==> src/rtl/uart_pkg.sv <==
// uart_pkg: shared UART receiver state encoding and frame constants.
package uart_pkg;
    typedef enum logic [2:0] {IDLE, START, DATA, PARITY, STOP} uart_rx_state_e;
    localparam int UART_OVERSAMPLE = 16;
    localparam int UART_DATA_BITS  = 8;
endpackage

==> src/rtl/uart_rx_fifo.sv <==
// uart_rx_fifo: first-word-fall-through FIFO; head is visible on dout, 0 when empty.
module uart_rx_fifo #(
    parameter int DEPTH = 4,
    parameter int W     = 8
) (
    input  logic         clk,
    input  logic         reset,
    input  logic         push,
    input  logic [W-1:0] din,
    input  logic         pop,
    output logic [W-1:0] dout,
    output logic         full,
    output logic         empty
);
    localparam int AW = $clog2(DEPTH);

    logic [W-1:0] mem [DEPTH];
    logic [AW:0]  wp, rp;
    logic         do_wr, do_rd;

    assign empty = wp == rp;
    assign full  = (wp[AW] != rp[AW]) && (wp[AW-1:0] == rp[AW-1:0]);
    assign do_rd = pop & ~empty;
    // a pop frees the slot being written, so push-while-full succeeds alongside a pop
    assign do_wr = push & (~full | do_rd);
    assign dout  = empty ? '0 : mem[rp[AW-1:0]];

    always_ff @(posedge clk or negedge reset) begin
        if (!reset) begin
            wp <= '0;
            rp <= '0;
        end else begin
            if (do_wr) wp <= wp + 1'b1;
            if (do_rd) rp <= rp + 1'b1;
        end
    end

    always_ff @(posedge clk) begin
        if (do_wr) mem[wp[AW-1:0]] <= din;
    end
endmodule

==> src/rtl/uart_rx.sv <==
// uart_rx: oversampling UART receiver (8 data bits, optional parity, 1 stop) with
// FWFT receive FIFO and sticky error flags.
module uart_rx
    import uart_pkg::*;
#(
    parameter int OVERSAMPLE = UART_OVERSAMPLE,
    parameter int DIV_W      = 16,
    parameter int FIFO_DEPTH = 4
) (
    input  logic             clk,
    input  logic             reset,
    input  logic             rx,
    input  logic [DIV_W-1:0] baud_div,
    input  logic             parity_en,
    input  logic             parity_odd,
    input  logic             rd_en,
    input  logic             clr_err,
    output logic [7:0]       rd_data,
    output logic             rd_valid,
    output logic             busy,
    output logic             frame_err,
    output logic             parity_err,
    output logic             overrun
);
    localparam int SC_W = $clog2(OVERSAMPLE);
    localparam logic [SC_W-1:0] MID  = SC_W'(OVERSAMPLE / 2 - 1);
    localparam logic [SC_W-1:0] LAST = SC_W'(OVERSAMPLE - 1);
    localparam logic [2:0] LAST_BIT  = 3'(UART_DATA_BITS - 1);

    uart_rx_state_e   state, state_nx;
    logic             rx_m, rx_s, rx_d;
    logic [DIV_W-1:0] cnt;
    logic [SC_W-1:0]  sc;
    logic [2:0]       bc;
    logic [7:0]       shreg;
    logic             par_en_q, par_odd_q, par_bad;
    logic             fall, tick, mid_tick, bit_tick, stop_done;
    logic             push, pop, full, empty;

    assign fall      = rx_d & ~rx_s;
    assign tick      = cnt == '0;
    assign mid_tick  = tick && sc == MID;
    assign bit_tick  = tick && sc == LAST;
    assign stop_done = state == STOP && bit_tick;
    assign push      = stop_done & rx_s & ~par_bad;
    assign pop       = rd_en & rd_valid;
    assign rd_valid  = ~empty;
    assign busy      = state != IDLE;

    always_ff @(posedge clk or negedge reset) begin
        if (!reset) state <= IDLE;
        else        state <= state_nx;
    end

    always_comb begin
        state_nx = state;
        case (state)
            IDLE:    state_nx = fall ? START : IDLE;
            START:   state_nx = mid_tick ? (rx_s ? IDLE : DATA) : START;
            DATA:    state_nx = (bit_tick && bc == LAST_BIT) ? (par_en_q ? PARITY : STOP) : DATA;
            PARITY:  state_nx = bit_tick ? STOP : PARITY;
            STOP:    state_nx = bit_tick ? IDLE : STOP;
            default: state_nx = IDLE;
        endcase
    end

    always_ff @(posedge clk or negedge reset) begin
        if (!reset) begin
            rx_m       <= 1'b1;
            rx_s       <= 1'b1;
            rx_d       <= 1'b1;
            cnt        <= '0;
            sc         <= '0;
            bc         <= '0;
            shreg      <= '0;
            par_en_q   <= 1'b0;
            par_odd_q  <= 1'b0;
            par_bad    <= 1'b0;
            frame_err  <= 1'b0;
            parity_err <= 1'b0;
            overrun    <= 1'b0;
        end else begin
            rx_m <= rx;
            rx_s <= rx_m;
            rx_d <= rx_s;
            // reloading on the start edge aligns sample phase to the frame
            cnt  <= ((state == IDLE && fall) || tick) ? baud_div : cnt - 1'b1;
            if (state == IDLE)
                sc <= '0;
            else if (tick)
                sc <= (state == START && sc == MID) ? '0 : sc + 1'b1;
            if (state == START && mid_tick) begin
                bc        <= '0;
                par_en_q  <= parity_en;
                par_odd_q <= parity_odd;
                par_bad   <= 1'b0;
            end
            if (state == DATA && bit_tick) begin
                shreg <= {rx_s, shreg[7:1]};
                bc    <= bc + 1'b1;
            end
            if (state == PARITY && bit_tick)
                par_bad <= rx_s != (^shreg ^ par_odd_q);
            frame_err  <= (stop_done & ~rx_s) | (frame_err & ~clr_err);
            parity_err <= (stop_done & rx_s & par_bad) | (parity_err & ~clr_err);
            overrun    <= (push & full & ~pop) | (overrun & ~clr_err);
        end
    end

    uart_rx_fifo #(.DEPTH(FIFO_DEPTH), .W(8)) u_fifo (
        .clk   (clk),
        .reset (reset),
        .push  (push),
        .din   (shreg),
        .pop   (pop),
        .dout  (rd_data),
        .full  (full),
        .empty (empty)
    );
endmodule

==> config.mk <==
export PLATFORM = asap7
export DESIGN_NAME = uart_rx
export DESIGN_NICKNAME = d
export VERILOG_FILES = /design/src/rtl/uart_pkg.sv /design/src/rtl/uart_rx_fifo.sv /design/src/rtl/uart_rx.sv
export SDC_FILE = /design/constraint.sdc
export NUM_CORES = 1
export LEC_CHECK = 0
export ABC_AREA = 1
export BUFFER_PORTS_ARGS = -buffer_cell BUFx2_ASAP7_75t_R
export CORE_UTILIZATION = 31
export CORNER = TC
export CTS_CLUSTER_DIAMETER = 50
export CTS_CLUSTER_SIZE = 10
export DETAILED_ROUTE_END_ITERATION = 6
export GPL_ROUTABILITY_DRIVEN = 0
export HOLD_SLACK_MARGIN = 10.0
export SLEW_MARGIN = 10
export SYNTH_ARGS = -nofsm -noshare
export SYNTH_HDL_FRONTEND = slang
export SYNTH_SLANG_ARGS = --single-unit
==> constraint.sdc <==
# times in ps, capacitances in fF
create_clock -name clk -period 820 [get_ports clk]
set_input_delay 164 -clock clk [delete_from_list [all_inputs] [get_ports clk]]
set_output_delay 164 -clock clk [all_outputs]
set_load 10 [all_outputs]
==> asap7_excerpts/config.mk <==
# From asap7/config.mk (excerpt)
# A value set with ?= is a default, which the design's own settings replace.
export DONT_USE_CELLS          = *x1p*_ASAP7* *xp*_ASAP7*
export DONT_USE_CELLS          += SDF* ICG*
export IO_PLACER_H             ?= M4
export IO_PLACER_V             ?= M5
export PLACE_DENSITY ?= 0.60
export MIN_ROUTING_LAYER       ?= M2
export MIN_CLK_ROUTING_LAYER   ?= M4
export MAX_ROUTING_LAYER       ?= M7
==> asap7_excerpts/tech.lef <==
# From asap7/lef/asap7_tech_1x_201209.lef (excerpt)
LAYER M2
  TYPE ROUTING ;
  DIRECTION HORIZONTAL ;
  WIDTH 0.018 ;
  PITCH 0.045 0.036 ;
END M2
LAYER M3
  TYPE ROUTING ;
  DIRECTION VERTICAL ;
  PITCH 0.036 ;
  WIDTH 0.018 ;
END M3
LAYER M4
  TYPE ROUTING ;
  DIRECTION HORIZONTAL ;
  PITCH 0.048 ;
  WIDTH 0.024 ;
END M4
LAYER M5
  TYPE ROUTING ;
  DIRECTION VERTICAL ;
  PITCH 0.048 ;
  WIDTH 0.024 ;
END M5
LAYER M6
  TYPE ROUTING ;
  DIRECTION HORIZONTAL ;
  PITCH 0.064 ;
  WIDTH 0.032 ;
END M6
LAYER M7
  TYPE ROUTING ;
  DIRECTION VERTICAL ;
  PITCH 0.064 ;
  WIDTH 0.032 ;
  TYPE ROUTING ;
  DIRECTION VERTICAL ;
END M7
# From asap7/lef/asap7sc7p5t_28_R_1x_220121a.lef (excerpt)
SITE asap7sc7p5t
  CLASS CORE ;
  SIZE 0.054 BY 0.270 ;
END asap7sc7p5t
==> asap7_excerpts/setRC.tcl <==
# From asap7/setRC.tcl (excerpt)
# kohm/um and fF/um, for estimates until the routed wires are extracted.
set_layer_rc -layer M2 -resistance 4.62311E-02 -capacitance 1.84542E-01
set_layer_rc -layer M3 -resistance 3.63251E-02 -capacitance 1.53955E-01
set_layer_rc -layer M4 -resistance 2.03083E-02 -capacitance 1.89434E-01
set_layer_rc -layer M5 -resistance 1.93005E-02 -capacitance 1.71593E-01
set_layer_rc -layer M6 -resistance 1.18619E-02 -capacitance 1.76146E-01
set_layer_rc -layer M7 -resistance 1.25311E-02 -capacitance 1.47030E-01
set_wire_rc -signal -resistance 3.23151E-02 -capacitance 1.73323E-01
set_wire_rc -clock -resistance 5.13971E-02 -capacitance 1.44549E-01
==> asap7_excerpts/cells.lib <==
/* Excerpt of the cell library that the flow read, with its values unchanged. It holds, for a
   selection of cell families, the type with the most instances after synthesis of run 1. It also
   covers part of the worst setup path after synthesis of run 1. Some of that path's arcs have their
   delay table, with only the index points near the path's slews and loads. The other tables are
   samples, cut to their first index points. All files have the units and conditions of the first.
   Everything else is left out. */
/* asap7/lib/NLDM/asap7sc7p5t_AO_RVT_TT_nldm_211120.lib.gz */
library (asap7sc7p5t_AO_RVT_TT_nldm_211120) {
  delay_model : table_lookup;
  capacitive_load_unit (1,ff);
  leakage_power_unit : "1pW";
  time_unit : "1ps";
  voltage_unit : "1V";
  nom_temperature : 25;
  nom_voltage : 0.7;
  operating_conditions (PVT_0P7V_25C) {
    process : 1;
    temperature : 25;
    voltage : 0.7;
  }
  cell (AO21x1_ASAP7_75t_R) {
    area : 0.08748;
    leakage_power () {
      value : 121.333;
    }
    pin (Y) {
      direction : output;
      function : "(A1 * A2) + (B)";
      max_capacitance : 46.08;
    }
    pin (A1) {
      direction : input;
      capacitance : 0.556025;
    }
    pin (A2) {
      direction : input;
      capacitance : 0.57002;
    }
    pin (B) {
      direction : input;
      capacitance : 0.570737;
    }
  }
}
/* asap7/lib/NLDM/asap7sc7p5t_INVBUF_RVT_TT_nldm_220122.lib.gz */
library (asap7sc7p5t_INVBUF_RVT_TT_nldm_211120) {
  lu_table_template (delay_template_7x7_x1) {
    variable_1 : input_net_transition;
    variable_2 : total_output_net_capacitance;
  }
  cell (BUFx2_ASAP7_75t_R) {
    area : 0.0729;
    pin (Y) {
      direction : output;
      function : "A";
      max_capacitance : 92.16;
      timing () {
        related_pin : "A";
        timing_sense : positive_unate;
        timing_type : combinational;
        cell_fall (delay_template_7x7_x1) {
          index_1 ("10, 20");
          index_2 ("5.76, 11.52");
          values ( \
            "28.4881, 38.1668", \
            "32.0155, 41.7962" \
          );
        }
      }
    }
    pin (A) {
      direction : input;
      capacitance : 0.534279;
    }
  }
  cell (INVx1_ASAP7_75t_R) {
    area : 0.04374;
    leakage_power () {
      value : 51.1588;
    }
    pin (Y) {
      direction : output;
      function : "!A";
      max_capacitance : 46.08;
      timing () {
        related_pin : "A";
        timing_sense : negative_unate;
        timing_type : combinational;
        cell_rise (delay_template_7x7_x1) {
          index_1 ("10, 20, 40");
          index_2 ("11.52, 23.04, 46.08");
          values ( \
            "51.4415, 96.774, 187.526", \
            "55.0418, 100.506, 191.151", \
            "62.513, 107.798, 198.791" \
          );
        }
      }
    }
    pin (A) {
      direction : input;
      capacitance : 0.619928;
    }
  }
}
/* asap7/lib/NLDM/asap7sc7p5t_OA_RVT_TT_nldm_211120.lib.gz */
library (asap7sc7p5t_OA_RVT_TT_nldm_211120) {
  cell (OAI21x1_ASAP7_75t_R) {
    area : 0.11664;
    leakage_power () {
      value : 140.085;
    }
    pin (Y) {
      direction : output;
      function : "(!A1 * !A2) + (!B)";
      max_capacitance : 46.08;
    }
    pin (A1) {
      direction : input;
      capacitance : 1.1124;
    }
    pin (A2) {
      direction : input;
      capacitance : 0.952497;
    }
    pin (B) {
      direction : input;
      capacitance : 1.25069;
    }
  }
}
/* asap7/lib/NLDM/asap7sc7p5t_SEQ_RVT_TT_nldm_220123.lib */
library (asap7sc7p5t_SEQ_RVT_TT_nldm_220123) {
  lu_table_template (delay_template_7x7) {
    variable_1 : input_net_transition;
    variable_2 : total_output_net_capacitance;
  }
  power_lut_template (passive_power_template_7x1) {
    variable_1 : input_transition_time;
  }
  cell (DFFASRHQNx1_ASAP7_75t_R) {
    area : 0.37908;
    leakage_power () {
      value : 288.555;
    }
    pin (QN) {
      direction : output;
      function : "IQN";
      max_capacitance : 46.08;
      timing () {
        related_pin : "CLK";
        timing_sense : non_unate;
        timing_type : rising_edge;
        cell_fall (delay_template_7x7) {
          index_1 ("5, 10");
          index_2 ("0.72, 1.44");
          values ( \
            "52.3163, 58.133", \
            "54.0278, 59.8579" \
          );
        }
      }
    }
    pin (CLK) {
      direction : input;
      capacitance : 0.462899;
      internal_power () {
        when : "(!D * !RESETN * !SETN * !QN)";
        rise_power (passive_power_template_7x1) {
          index_1 ("5, 10");
          values ( \
            "0.267014, 0.264108" \
          );
        }
      }
    }
    pin (D) {
      direction : input;
      capacitance : 0.561679;
    }
    pin (RESETN) {
      direction : input;
      capacitance : 0.73979;
    }
    pin (SETN) {
      direction : input;
      capacitance : 1.07945;
    }
    ff (IQN,IQNN) {
      clear : "!SETN";
      clocked_on : "CLK";
      next_state : "!D";
      preset : "!RESETN";
    }
  }
}
/* asap7/lib/NLDM/asap7sc7p5t_SIMPLE_RVT_TT_nldm_211120.lib.gz */
library (asap7sc7p5t_SIMPLE_RVT_TT_nldm_211120) {
  lu_table_template (delay_template_7x7_x1) {
    variable_1 : input_net_transition;
    variable_2 : total_output_net_capacitance;
  }
  power_lut_template (power_template_7x7_x1) {
    variable_1 : input_transition_time;
    variable_2 : total_output_net_capacitance;
  }
  cell (AND2x2_ASAP7_75t_R) {
    area : 0.08748;
    pin (Y) {
      direction : output;
      function : "(A * B)";
      max_capacitance : 92.16;
      timing () {
        related_pin : "B";
        timing_sense : positive_unate;
        timing_type : combinational;
        cell_fall (delay_template_7x7_x1) {
          index_1 ("5, 10, 20");
          index_2 ("1.44, 2.88");
          values ( \
            "19.0076, 22.1021", \
            "20.6979, 23.8095", \
            "24.3725, 27.4639" \
          );
        }
      }
    }
    pin (A) {
      direction : input;
      capacitance : 0.483326;
    }
    pin (B) {
      direction : input;
      capacitance : 0.526322;
    }
  }
  cell (NAND3x1_ASAP7_75t_R) {
    area : 0.16038;
    leakage_power () {
      value : 116.986;
    }
    pin (Y) {
      direction : output;
      function : "(!A) + (!B) + (!C)";
      max_capacitance : 46.08;
      internal_power () {
        related_pin : "C";
        rise_power (power_template_7x7_x1) {
          index_1 ("5, 10");
          index_2 ("0.72, 1.44, 2.88");
          values ( \
            "0.497539, 0.49749, 0.497031", \
            "0.488128, 0.490475, 0.491423" \
          );
        }
      }
    }
    pin (A) {
      direction : input;
      capacitance : 1.29358;
    }
    pin (B) {
      direction : input;
      capacitance : 1.26033;
    }
    pin (C) {
      direction : input;
      capacitance : 1.208;
    }
  }
  cell (NOR2x1_ASAP7_75t_R) {
    area : 0.08748;
    pin (Y) {
      direction : output;
      function : "(!A * !B)";
      max_capacitance : 46.08;
      timing () {
        related_pin : "A";
        timing_sense : negative_unate;
        timing_type : combinational;
        cell_fall (delay_template_7x7_x1) {
          index_1 ("10, 20");
          index_2 ("0.72, 1.44");
          values ( \
            "10.4794, 12.9493", \
            "13.661, 16.4268" \
          );
        }
      }
    }
    pin (A) {
      direction : input;
      capacitance : 1.00136;
    }
    pin (B) {
      direction : input;
      capacitance : 1.01718;
    }
  }
}
Yosys cells after proc, flatten, opt, wreduce, memory -nomap -nowiden
Memory sizes are Yosys's and may differ from the RTL's.
Index checks and enable logic that the tools add are counted.
{ "op_classes": {"addsub": 5, "n_eq_ne": 11, "muxes": 19, "bitwise_logic": 24, "n_reduce_logical": 18} }
{ "op_table": {"columns": ["op", "count"], "rows": [
  ["3-bit two-way mux", 6],
  ["16-bit zero test", 1],
  ["16-bit two-way mux", 1],
  ["16-bit by 1-bit subtractor with 16-bit output, second input constant", 1],
  ["3-bit case mux with 5 select lines", 1],
  ["1-bit AND", 13],
  ["4-bit two-way mux", 3],
  ["1-bit logical AND", 10],
  ["3-bit by 1-bit adder with 3-bit output, second input constant", 3],
  ["8-bit two-way mux", 1],
  ["8-bit XOR reduction", 1],
  ["3-bit by 2-bit == test with 1-bit output, second input constant", 2],
  ["3-bit == test, second input constant", 2],
  ["1-bit inverter", 6],
  ["2-bit nonzero test", 3],
  ["1-bit two-way mux", 5],
  ["4-bit by 1-bit adder with 4-bit output, second input constant", 1],
  ["4-bit by 3-bit == test with 1-bit output, second input constant", 1],
  ["4-bit == test, second input constant", 1],
  ["2-bit two-way mux", 2],
  ["1-bit OR", 4],
  ["3-bit by 1-bit == test with 1-bit output, second input constant", 1],
  ["3-bit == test", 1],
  ["3-bit zero test", 1],
  ["5 further kinds", 6]
]} }
{ "word_totals": {"regBits": 49, "mem_bits_rw": 32, "inputBits": 23, "elab_cells": 94, "memories": 1} }
{ "memory_table": {"columns": ["memory", "depth", "word_bits", "read_ports", "rd_ports_with_merged_regs", "write_ports", "line", "source"], "rows": [
  ["u_fifo.mem", 4, 8, 1, 0, 1, "uart_rx_fifo.sv:17", "logic [W-1:0] mem [DEPTH];"]
]} }

Logic depth before layout (Yosys ltp)
Gate-level depths: netlist of run 1.
{ "depth": {"word_depth": 8, "depth_mapped": 10, "depth_no_buf": 9} }

By module
A second synthesis of run 1 with hierarchy kept.
{ "hier_totals": {"hier_cells": 513, "area_unflattened_um2": 71.704} }
{ "by_module_without_submodules": {"columns": ["mod", "n_inst", "cells_per_inst", "area_per_inst_um2", "seq_area_each_um2"], "rows": [
  ["uart_rx_fifo", 1, 260, 36.567, 11.606],
  ["uart_rx", 1, 253, 35.138, 16.300]
]} }

Least setup slack after synthesis of run 1
No wires, ideal clock.
{ "synth_path": {"path_type": "reg-to-output", "start": "reg u_fifo.wp[0]", "end": "out rd_data[0]", "arrival_ps": 277.6, "slack_ps": 378.4, "path_stages_with_launch": 7, "cell_sequence": "DFFASRHQNx1 -> BUFx2 -> XOR2x2 -> NOR2x1 -> AND2x2 -> INVx1 -> OA21x2"} }
{ "synth_between": {"elab_chain_len": 2} }
{ "synth_lines": {"columns": ["element", "line", "source"], "rows": [
  ["start, declared", "uart_rx_fifo.sv:18", "logic [AW:0] wp, rp;"],
  ["start signal, assigned", "uart_rx_fifo.sv:33", "if (do_wr) wp <= wp + 1'b1;"],
  ["3-bit == test", "uart_rx_fifo.sv:21", "assign empty = wp == rp;"],
  ["8-bit two-way mux", "uart_rx_fifo.sv:26", "assign dout = empty ? '0 : mem[rp[AW-1:0]];"],
  ["end, declared", "uart_rx.sv:18", "output logic [7:0] rd_data,"]
]} }
Every way passes these cells.

Worst setup path in the final report of run 1
{ "layout_path": {"start": "reg u_fifo.rp[0]", "end": "out rd_data[5]"} }
{ "layout_between": {"elab_chain_len": 2, "word_cells_on_any_way": 3} }
{ "layout_lines": {"columns": ["element", "line", "source"], "rows": [
  ["start, declared", "uart_rx_fifo.sv:18", null],
  ["start signal, assigned", "uart_rx_fifo.sv:34", "if (do_rd) rp <= rp + 1'b1;"],
  ["memory read 4 x 8 bit or 3-bit == test (tied branches)", null, null],
  ["8-bit two-way mux *", "uart_rx_fifo.sv:26", null]
]} }
Mark *: on every way between the ends. The rest lies on a longest branch, timed or not.

The excerpt's cells in the synthesized netlist of run 1
{ "synth_cell_usage": {"columns": ["cell", "count", "total_area_um2"], "rows": [
  ["INVx1", 80, 3.499],
  ["DFFASRHQNx1", 49, 18.575],
  ["OAI21x1", 36, 4.199],
  ["NAND3x1", 35, 5.613],
  ["AO21x1", 32, 2.799],
  ["NOR2x1", 24, 2.100],
  ["AND2x2", 15, 1.312],
  ["BUFx2", 12, 0.875],
  ["types not in the excerpt (22)", 209, 31.012],
  ["total", 492, 69.984]
]} }

Cell delays on the worst setup path before layout of run 1
No wires, ideal clock.
{ "synth_launch": {"path_type": "reg-to-output", "launch_clk_at_ps": 0.0} }
{ "synth_arcs": {"columns": ["cell", "pins", "edges", "input_slew_ps", "load_fF", "arc_delay_ps", "out_arrival_ps"], "rows": [
  ["DFFASRHQNx1", "CLK->QN", "rise->fall", 0.0, 0.53, 49.1, 49.1],
  ["BUFx2", "A->Y", "fall->fall", 19.5, 6.08, 32.4, 81.5],
  ["XOR2x2", "B->Y", "fall->rise", 24.8, 0.96, 37.9, 119.4],
  ["NOR2x1", "A->Y", "rise->fall", 10.9, 1.12, 12.1, 131.5],
  ["AND2x2", "B->Y", "fall->fall", 13.5, 1.63, 22.4, 154.0],
  ["INVx1", "A->Y", "fall->rise", 10.7, 14.58, 63.7, 217.7],
  ["OA21x2", "B->Y", "rise->rise", 129.1, 10.00, 60.0, 277.6]
]} }
{ "synth_capture": {"arrival_ps": 277.6, "t_required_ps": 656.0, "slack_ps": 378.4} }

==> results of run 1 <==
==> worst max-delay path, stage by stage, from the launching register on <==
cell         delay, ps
DFFASRHQNx1         95
INVx1               62
NOR2x1              49
AO22x1              41
OA21x2              24
BUFx2               34
==> cells in the mapped netlist <==
cell type	number	area [um2]
OR3x1	4	0.350
AOI21x1	6	0.700
AOI22x1	2	0.292
OR2x2	2	0.175
DFFASRHQNx1	49	18.6
BUFx6f	6	0.875
NOR2x1	24	2.10
BUFx2	12	0.875
OR4x1	2	0.204
AND3x1	21	1.84
TIEHIx1	1	0.0437
AND4x1	1	0.102
OAI22x1	1	0.146
NOR2x2	5	0.729
AO22x1	10	1.31
OAI21x1	36	4.20
NAND2x1	19	1.66
DFFHQNx1	32	9.33
NAND3x1	35	5.61
AO21x1	32	2.80
NAND2x2	33	4.81
OA21x2	30	3.06
XNOR2x2	5	0.802
INVx2	5	0.292
AND2x2	15	1.31
NAND3x2	1	0.292
NOR3x2	3	0.875
AO32x1	2	0.233
INVx1	80	3.50
XOR2x2	18	2.89
==> cell type report <==
class                   instances  area (um2)  area share, %
tie cells                      49        2.14           2.77
flip-flops and latches         81        27.9           36.0
well taps                     110        3.21           4.14
multi-input cells             307        36.5           47.1
clock inverters                 5       0.335          0.433
clock buffers                  11        1.06           1.37
inverters                      85        3.79           4.89
repair buffers                 35        2.55           3.29
==> worst max path at each step <==
stage / from / to / slack [ps] / cells past startpoint
2_1_floorplan: u_fifo.wp[0] / rd_data[0] / 378 / 6
3_3_place_gp: u_fifo.rp[0] / rd_data[5] / 363 / 5
3_5_place_dp: u_fifo.rp[0] / rd_data[5] / 356 / 5
4_1_cts: u_fifo.rp[0] / rd_data[5] / 280 / 5
5_1_grt: u_fifo.rp[0] / rd_data[0] / 263 / 5
6_report: u_fifo.rp[0] / rd_data[5] / 282 / 5
==> report_power, final <==
group | switching, mW | total (mW) | internal [mW]
combinational | 0.0621 | 0.120 | 0.0575
clock | 0.0396 | 0.0639 | 0.0243
sequential | 0.0187 | 0.138 | 0.120
total | 0.120 | 0.322 | 0.201
==> placed cells by master, fill, tap and decap left out, drive strengths merged <==
cell and count:
OAI22 1, OR4 2, TIEHI 49, AND3 21, NAND3 36, AO22 10, BUF 46, AO21 32
DFFASRHQN 49, AO32 2, AND4 1, AND2 15, AOI22 2, XNOR2 5, OR2 2, OAI21 36
OR3 4, NOR3 3, DFFHQN 32, XOR2 18, INV 90, NOR2 29, AOI21 6, NAND2 52
OA21 30
==> state kept, by name (all words and copies together) (netlist names) <==
name,count
par_bad,1
parity_err,1
par_odd_q,1
par_en_q,1
cnt,16
rx_d,1
sc,4
u_fifo.wp,3
rx_m,1
rx_s,1
u_fifo.rp,3
frame_err,1
state,3
u_fifo.mem,32
overrun,1
shreg,8
bc,3
==> metal layers <==
metal  share of wire (%)  GRT usage, %
M2                    41          12.2
M3                    51          10.6
M4                   6.3          1.75
M5                   2.5          1.52
M6                     0             0
M7                     0             0
==> logic make-up after synthesis <==
kind of cell              synth area share [%]
and+or+nand+nor                           28.7
AOI/OAI and AO/OA                         18.2
buffers and inverters                     7.92
DFF                                       39.9
xor gates and xnor gates                  5.27
other                                   0.0625
==> through the flow <==
step,utilization (%),cells,power [mW],area [um2]
after floorplan,-,540,0.246,72.1
after global placement,34.3,667,0.260,76.1
after detailed placement,34.3,667,0.262,76.1
after CTS,34.9,683,0.325,77.5
after global routing,34.9,683,0.334,77.5
final,34.9,683,0.322,77.5
==> impl_metrics.py, run 1 <==
metrics = {
    "floorplan": {
        "dieArea_um2": 290,
        "die_y_um": 17.0,
        "io_pins": 36,
        "core_um2": 222,
        "row_count": 55,
        "start_util_pct": 31.5,
        "die_w_um": 17.0,
    },
    "finish": {
        "final_nets": 591,
        "diodes": 0,
        "syn_to_final_growth_pct": 10.7,
        "drive_gt1_share_pct": 29.1,
        "n_fill_cell": 1077,
    },
    "yosys": {
        "synth_seq_area_share_pct": 39.9,
        "postSynthAreaPerCell_um2": 0.142,
        "mappedNetlistArea_um2": 70.0,
        "synth_cells": 492,
        "ys_warn_count": 1,
        "synth_seq_cells": 81,
        "synth_cell_types": 30,
    },
    "detailed_routing": {
        "vias": 4245,
        "drtPass1Iterations": 2,
        "drtAntennaViolNets": 0,
        "dr_wl_m3_um": 598,
        "wl_m2_um": 478,
        "routedWlPerCell_um": 1.73,
        "routed-wl-m4_um": 74,
        "drc_errors": 0,
        "via_per_inst": 6.22,
        "drt_wl_total_mm": 1.18,
        "drt-initial-drc-count": 82,
    },
    "timing": {
        "rsz0062_at_grt": "false",
        "post-route-period-util_pct": 65.6,
        "finClkSkew_ps": 4.88,
        "setup_ws_ps": 282,
        "setup_viol": 0,
        "timing.hold.ws_ps": 46.3,
        "slew_viol_final": 0,
        "min_period_ps": 538,
        "fmax_ghz": 1.86,
        "worst_pin_slew_ps": 254,
        "maxSlewHeadroom_pct": 20.5,
        "final-hold-violation-count": 0,
        "setup-tns-final_ps": 0,
    },
    "outcome": {
        "outcome": "completed",
    },
    "clock_tree": {
        "cts_buffers": 9,
        "clk_pin_slew_ps": 25,
        "clock_sink_count": 81,
        "clock_latency_ps": 65,
        "cts-root-buf": "BUFx4",
        "postCtsSetupBuffers": 0,
        "tritoncts": "done",
        "h-tree-depth": 3,
        "cts_hold_buffers": 0,
        "cts_buffer_depth": 2,
        "cts_resized": 0,
    },
    "global_routing": {
        "grt_pass1_vias": 4126,
        "grt_pass1_wl_mm": 1.97,
        "grt_max_degree": 50,
        "gr-usage-all-layers_pct": 5.32,
        "grt.overflow.total": 0,
    },
    "power_and_ir_drop": {
        "vdd_drop_max_v": 0.00135,
        "p_leak_nw": 58.5,
        "power.density_nw_per_um2": 4150,
    },
    "place": {
        "pre_cts_ws_ps": 356,
        "portBuffers": 35,
        "dpl.hpwl_um": 874,
    },
    "worst_setup_path": {
        "critPathRequiredTime_ps": 656,
        "r2r_end": "u_fifo.mem[3][4]",
        "reg2reg_slack_ps": 400,
        "startpoint_type": "flop",
        "reg2reg_depth": 8,
        "crit_type": "flop to output port",
        "cp_max_fo": 11,
        "timing.rr.start": "cnt[0]",
        "critPathArrivalTime_ps": 374,
        "cp-end-kind": "output port",
    },
    "worst_hold_path": {
        "min-delay-path-class": "flop to flop",
        "hold_start": "rx_m",
        "whs_endpoint": "rx_s",
        "hold_depth": 1,
    },
    "job": {
        "maxCapViolations": 0,
    },
}
Note: power is estimated with default switching activity, not from simulation.
==> run 2, diff against run 1 <==
Clock period 820 ps to 520 ps, I/O delays scaled along.
==> impl_metrics.py, run 2 (synthesis results as in run 1) <==
metrics = {
    "worst_setup_path": {
        "critPathArrivalTime_ps": 369,
        "timing.rr.start": "cnt[0]",
        "critPathRequiredTime_ps": 416,
        "crit_type": "flop to output port",
        "r2r_end": "u_fifo.mem[2][4]",
        "reg2reg_depth": 9,
        "cp_max_fo": 11,
        "reg2reg_slack_ps": 118,
        "startpoint_type": "flop",
        "cp-end-kind": "output port",
    },
    "clock_tree": {
        "h-tree-depth": 3,
        "clock_latency_ps": 64,
        "clk_pin_slew_ps": 23,
        "cts_resized": 0,
        "clock_sink_count": 81,
        "cts_buffers": 9,
        "cts-root-buf": "BUFx4",
        "postCtsSetupBuffers": 0,
        "tritoncts": "done",
        "cts_buffer_depth": 2,
        "cts_hold_buffers": 0,
    },
    "power_and_ir_drop": {
        "vdd_drop_max_v": 0.00187,
        "p_leak_nw": 59.8,
        "power.density_nw_per_um2": 6780,
    },
    "floorplan": {
        "start_util_pct": 31.5,
        "io_pins": 36,
        "core_um2": 222,
        "die_w_um": 17.0,
        "row_count": 55,
        "dieArea_um2": 290,
        "die_y_um": 17.0,
    },
    "worst_hold_path": {
        "hold_depth": 1,
        "hold_start": "rx",
        "whs_endpoint": "rx_m",
        "min-delay-path-class": "input port to flop",
    },
    "finish": {
        "fin_cells": 685,
        "largest_reg_flops": 32,
        "drive_gt1_share_pct": 29.6,
        "syn_to_final_growth_pct": 11.7,
        "diodes": 0,
        "final_common_cell": "INVx1",
        "final_nets": 593,
        "final_cell_mix": "INVx1, DFFASRHQNx1, TIEHIx1",
        "n_fill_cell": 1073,
    },
    "place": {
        "dpl.hpwl_um": 885,
        "dpl.cell_count": 669,
        "portBuffers": 35,
    },
    "detailed_routing": {
        "vias": 4243,
        "drt_wl_total_mm": 1.18,
        "wl_m2_um": 484,
        "via_per_inst": 6.19,
        "drc_errors": 0,
        "drt-initial-drc-count": 86,
        "dr_wl_m3_um": 593,
        "drtAntennaViolNets": 0,
        "drtPass1Iterations": 3,
        "routed-wl-m4_um": 69,
        "routedWlPerCell_um": 1.72,
    },
    "global_routing": {
        "grt.overflow.total": 0,
        "gr-usage-all-layers_pct": 5.30,
        "grt_max_degree": 38,
        "grt_pass1_vias": 4148,
        "grt_pass1_wl_mm": 1.97,
    },
    "timing": {
        "final-hold-violation-count": 0,
        "slew_viol_final": 0,
        "rsz0062_at_grt": "false",
        "post-route-period-util_pct": 91.0,
        "setup-tns-final_ps": 0,
        "maxSlewHeadroom_pct": 38.6,
        "min_period_ps": 473,
        "worst_pin_slew_ps": 196,
        "finClkSkew_ps": 4.51,
        "setup_viol": 0,
        "fmax_ghz": 2.11,
    },
    "job": {
        "maxCapViolations": 0,
    },
    "outcome": {
        "outcome": "completed",
    },
}
[run 2: worst max-delay path by stage]
stage | slack [ps] | from | end | depth (start not counted)
finish | 47 | u_fifo.rp[0] | rd_data[5] | 5
global route | 27 | u_fifo.rp[0] | rd_data[5] | 5
CTS | 41 | u_fifo.rp[0] | rd_data[6] | 5
global placement | 121 | u_fifo.rp[0] | rd_data[5] | 5
detailed placement | 114 | u_fifo.rp[0] | rd_data[6] | 5
floorplan | 138 | u_fifo.wp[0] | rd_data[0] | 6
[run 2: per-stage QoR]
| step | area [um2] | hold slack [ps] | utilization [%] | total power, mW | worst slack, ps |
|---|---|---|---|---|---|
| CTS | 78.2 | 35.6 | 35.2 | 0.535 | 41.1 |
| floorplan | 72.1 | 46.6 | - | 0.387 | 138 |
| global route | 78.2 | 32.7 | 35.2 | 0.550 | 26.9 |
| global placement | 76.3 | 46.9 | 34.4 | 0.411 | 121 |
| finish | 78.2 | 38.6 | 35.2 | 0.530 | 46.8 |
| detailed placement | 76.3 | 47.0 | 34.4 | 0.413 | 114 |
[run 2: critical path, cell delays in order (launching register included)]
cell,delay (ps)
DFFASRHQNx1,95
INVx1,63
NOR2x1,47
AO22x1,40
OA21x2,24
BUFx2,35
[run 2: report_power, final]
group          total, mW  switching [mW]  internal [mW]
Combinational      0.188          0.0971         0.0909
Clock              0.124          0.0613         0.0628
Sequential         0.218          0.0296          0.188
Total              0.530           0.188          0.342
[run 2: routing by layer]
metal / vias up / GRT usage (%) / part of all wire, %
M7: - / 0 / 0
M3: 151 / 10.7 / 50
M6: 0 / 0 / 0
M5: 0 / 1.43 / 2.5
M4: 25 / 1.77 / 5.9
M2: 2382 / 12.0 / 41
M1: 1685 / - / -
[run 2: cell type report]
cell class	instances	area [um2]	area share [%]
clock inverters	1	0.0729	0.0932
repair buffers	37	2.78	3.56
clock buffers	15	1.79	2.29
well taps	110	3.21	4.10
multi-input cells	307	36.5	46.7
inverters	85	3.79	4.85
flip-flops and latches	81	27.9	35.7
tie cells	49	2.14	2.74
==> run 3, diff against run 2 <==
Settings changed: SYNTH_HIERARCHICAL set to 1, SYNTH_MINIMUM_KEEP_SIZE set to 0.
==> impl_metrics.py, run 3 <==
metrics = {
    "outcome": {
        "outcome": "completed",
    },
    "clock_tree": {
        "cts_resized": 0,
        "cts_hold_buffers": 0,
        "cts_buffer_depth": 2,
        "clock_sink_count": 81,
        "tritoncts": "done",
        "clk_pin_slew_ps": 29,
        "clock_latency_ps": 66,
        "postCtsSetupBuffers": 0,
        "cts_buffers": 9,
        "h-tree-depth": 3,
        "cts-root-buf": "BUFx4",
    },
    "detailed_routing": {
        "drtPass1Iterations": 3,
        "drt-initial-drc-count": 109,
        "vias": 4146,
        "drt_wl_total_mm": 1.16,
        "drtAntennaViolNets": 0,
        "via_per_inst": 5.91,
        "routedWlPerCell_um": 1.65,
        "drc_errors": 0,
    },
    "floorplan": {
        "row_count": 56,
        "die_w_um": 17.2,
        "core_um2": 229,
        "io_pins": 36,
        "dieArea_um2": 296,
        "start_util_pct": 31.3,
        "die_y_um": 17.2,
    },
    "worst_setup_path": {
        "crit_type": "flop to output port",
        "cpPeakStageDelay_ps": 96,
        "crit_family": "buffers and inverters",
        "crit_slowest_cell": "DFFASRHQNx1",
        "startpoint_type": "flop",
        "cp-end-kind": "output port",
        "cp_max_fo": 11,
        "critPathRequiredTime_ps": 416,
        "critPathArrivalTime_ps": 367,
        "path_buf_inv": 2,
        "worstPathCellList": "INVx1 > NOR2x1 > AO22x1 > OA21x2 > BUFx2",
    },
    "timing": {
        "timing.hold.ws_ps": 33.6,
        "fmax_ghz": 2.12,
        "min_period_ps": 471,
        "rsz0062_at_grt": "false",
        "post-route-period-util_pct": 90.5,
        "final-hold-violation-count": 0,
        "setup-tns-final_ps": 0,
        "finClkSkew_ps": 6.04,
        "setup_viol": 0,
        "worst_pin_slew_ps": 229,
        "maxSlewHeadroom_pct": 28.4,
        "setup_ws_ps": 49.4,
        "slew_viol_final": 0,
    },
    "yosys": {
        "synth_top_area_share_pct": 25.9,
        "synth_seq_cells": 81,
        "synth_cell_types": 34,
        "synthArstFlopShare_pct": 60.5,
        "mappedNetlistArea_um2": 71.7,
        "synth_area_leader_cell": "DFFASRHQNx1",
        "synth_cells": 513,
        "synth_seq_area_share_pct": 38.9,
        "yosys-top-cells-count": "INVx1, DFFASRHQNx1, OAI21x1",
        "ys_warn_count": 33,
        "yosysMostFrequentCell": "INVx1",
        "postSynthAreaPerCell_um2": 0.140,
        "ys.flop_type": "DFFASRHQNx1",
        "synth.area.top_cells": "DFFASRHQNx1, DFFHQNx1, NAND3x1",
    },
    "finish": {
        "final_nets": 607,
        "final_cell_mix": "INVx1, DFFASRHQNx1, TIEHIx1",
        "syn_to_final_growth_pct": 9.76,
        "diodes": 0,
        "largest_reg_flops": 32,
        "finalInstanceArea_um2": 78.7,
        "final_common_cell": "INVx1",
        "drive_gt1_share_pct": 29.4,
    },
    "job": {
        "maxCapViolations": 0,
    },
    "global_routing": {
        "grt_util_m3_pct": 9.90,
        "grt_pass1_vias": 4069,
        "grt_max_degree": 50,
        "gr-usage-all-layers_pct": 5.00,
        "grt_pass1_wl_mm": 1.94,
        "use_m2_pct": 11.6,
        "grt_use_m4_pct": 1.78,
        "grt.overflow.total": 0,
        "grt.busiest_layer": "M2",
    },
    "power_and_ir_drop": {
        "p_leak_nw": 60.4,
        "vdd_drop_max_v": 0.00241,
        "power.density_nw_per_um2": 6790,
        "power.total_mw": 0.534,
    },
    "place": {
        "dpl.hpwl_um": 891,
        "postPlaceCellArea_um2": 77.1,
        "pre_cts_ws_ps": 105,
        "portBuffers": 35,
    },
    "worst_hold_path": {
        "min-delay-path-class": "input port to flop",
    },
}
## run 3: cell count changes after synthesis, sizes merged, moves of 2 or more
cell,previous run,this run
AND3,21,10
AO21,32,27
AO22,10,8
AOI21,6,8
AOI22,2,0
BUF,18,26
INV,85,88
NAND2,52,65
NAND3,36,33
NOR2,29,37
OAI21,36,45
OR4,2,4
XOR2,18,16
## run 3: per-layer routing
| metal | routed length, um | vias up |
|---|---|---|
| M1 | - | 1710 |
| M2 | 498 | 2299 |
| M3 | 572 | 119 |
| M4 | 70 | 18 |
| M5 | 16 | 0 |
| M6 | 0 | 0 |
| M7 | 0 | - |
## run 3: area by class of cell
type	count	area, um2
tie	49	2.14
inverter	88	3.92
multi-input combinational	316	36.8
clock buffer	12	1.31
sequential	81	27.9
tap	112	3.27
fill	1079	151
timing repair buffer	39	3.02
clock inverter	4	0.335
## run 3: worst paths after layout
path | startpoint | to | slack (ps) | cells past startpoint
max | u_fifo/rp[0] | rd_data[0] | 49 | 5
min | rx | rx_m | 34 | 1
max reg2reg | u_fifo/rp[0] | u_fifo/wp[1] | 99 | 11
min reg2reg | rx_m | rx_s | 45 | 1
max in group asynchronous | reset | rx_d | 343 | 1
min in group asynchronous | reset | bc[1] | 81 | 1
## run 3: power by group
part	total [mW]	switching, mW	internal (mW)
clock network	0.115	0.0665	0.0483
registers	0.215	0.0251	0.190
logic	0.204	0.110	0.0943
total	0.534	0.201	0.333
## run 3: logic make-up after synthesis
family	count (synthesis)	synth area share [%]
xor gates and xnor gates	22	4.92
and+or+nand+nor	171	27.9
AOI/OAI and AO/OA	123	18.5
DFF	81	38.9
buffers and inverters	114	9.64
other	2	0.122
## run 3: stage by stage
| stage | util [%] | cells |
|---|---|---|
| finish | 34.3 | 701 |
| global route | 34.3 | 701 |
| CTS | 34.3 | 701 |
| detailed placement | 33.6 | 685 |
| global placement | 33.6 | 685 |
| floorplan | - | 560 |
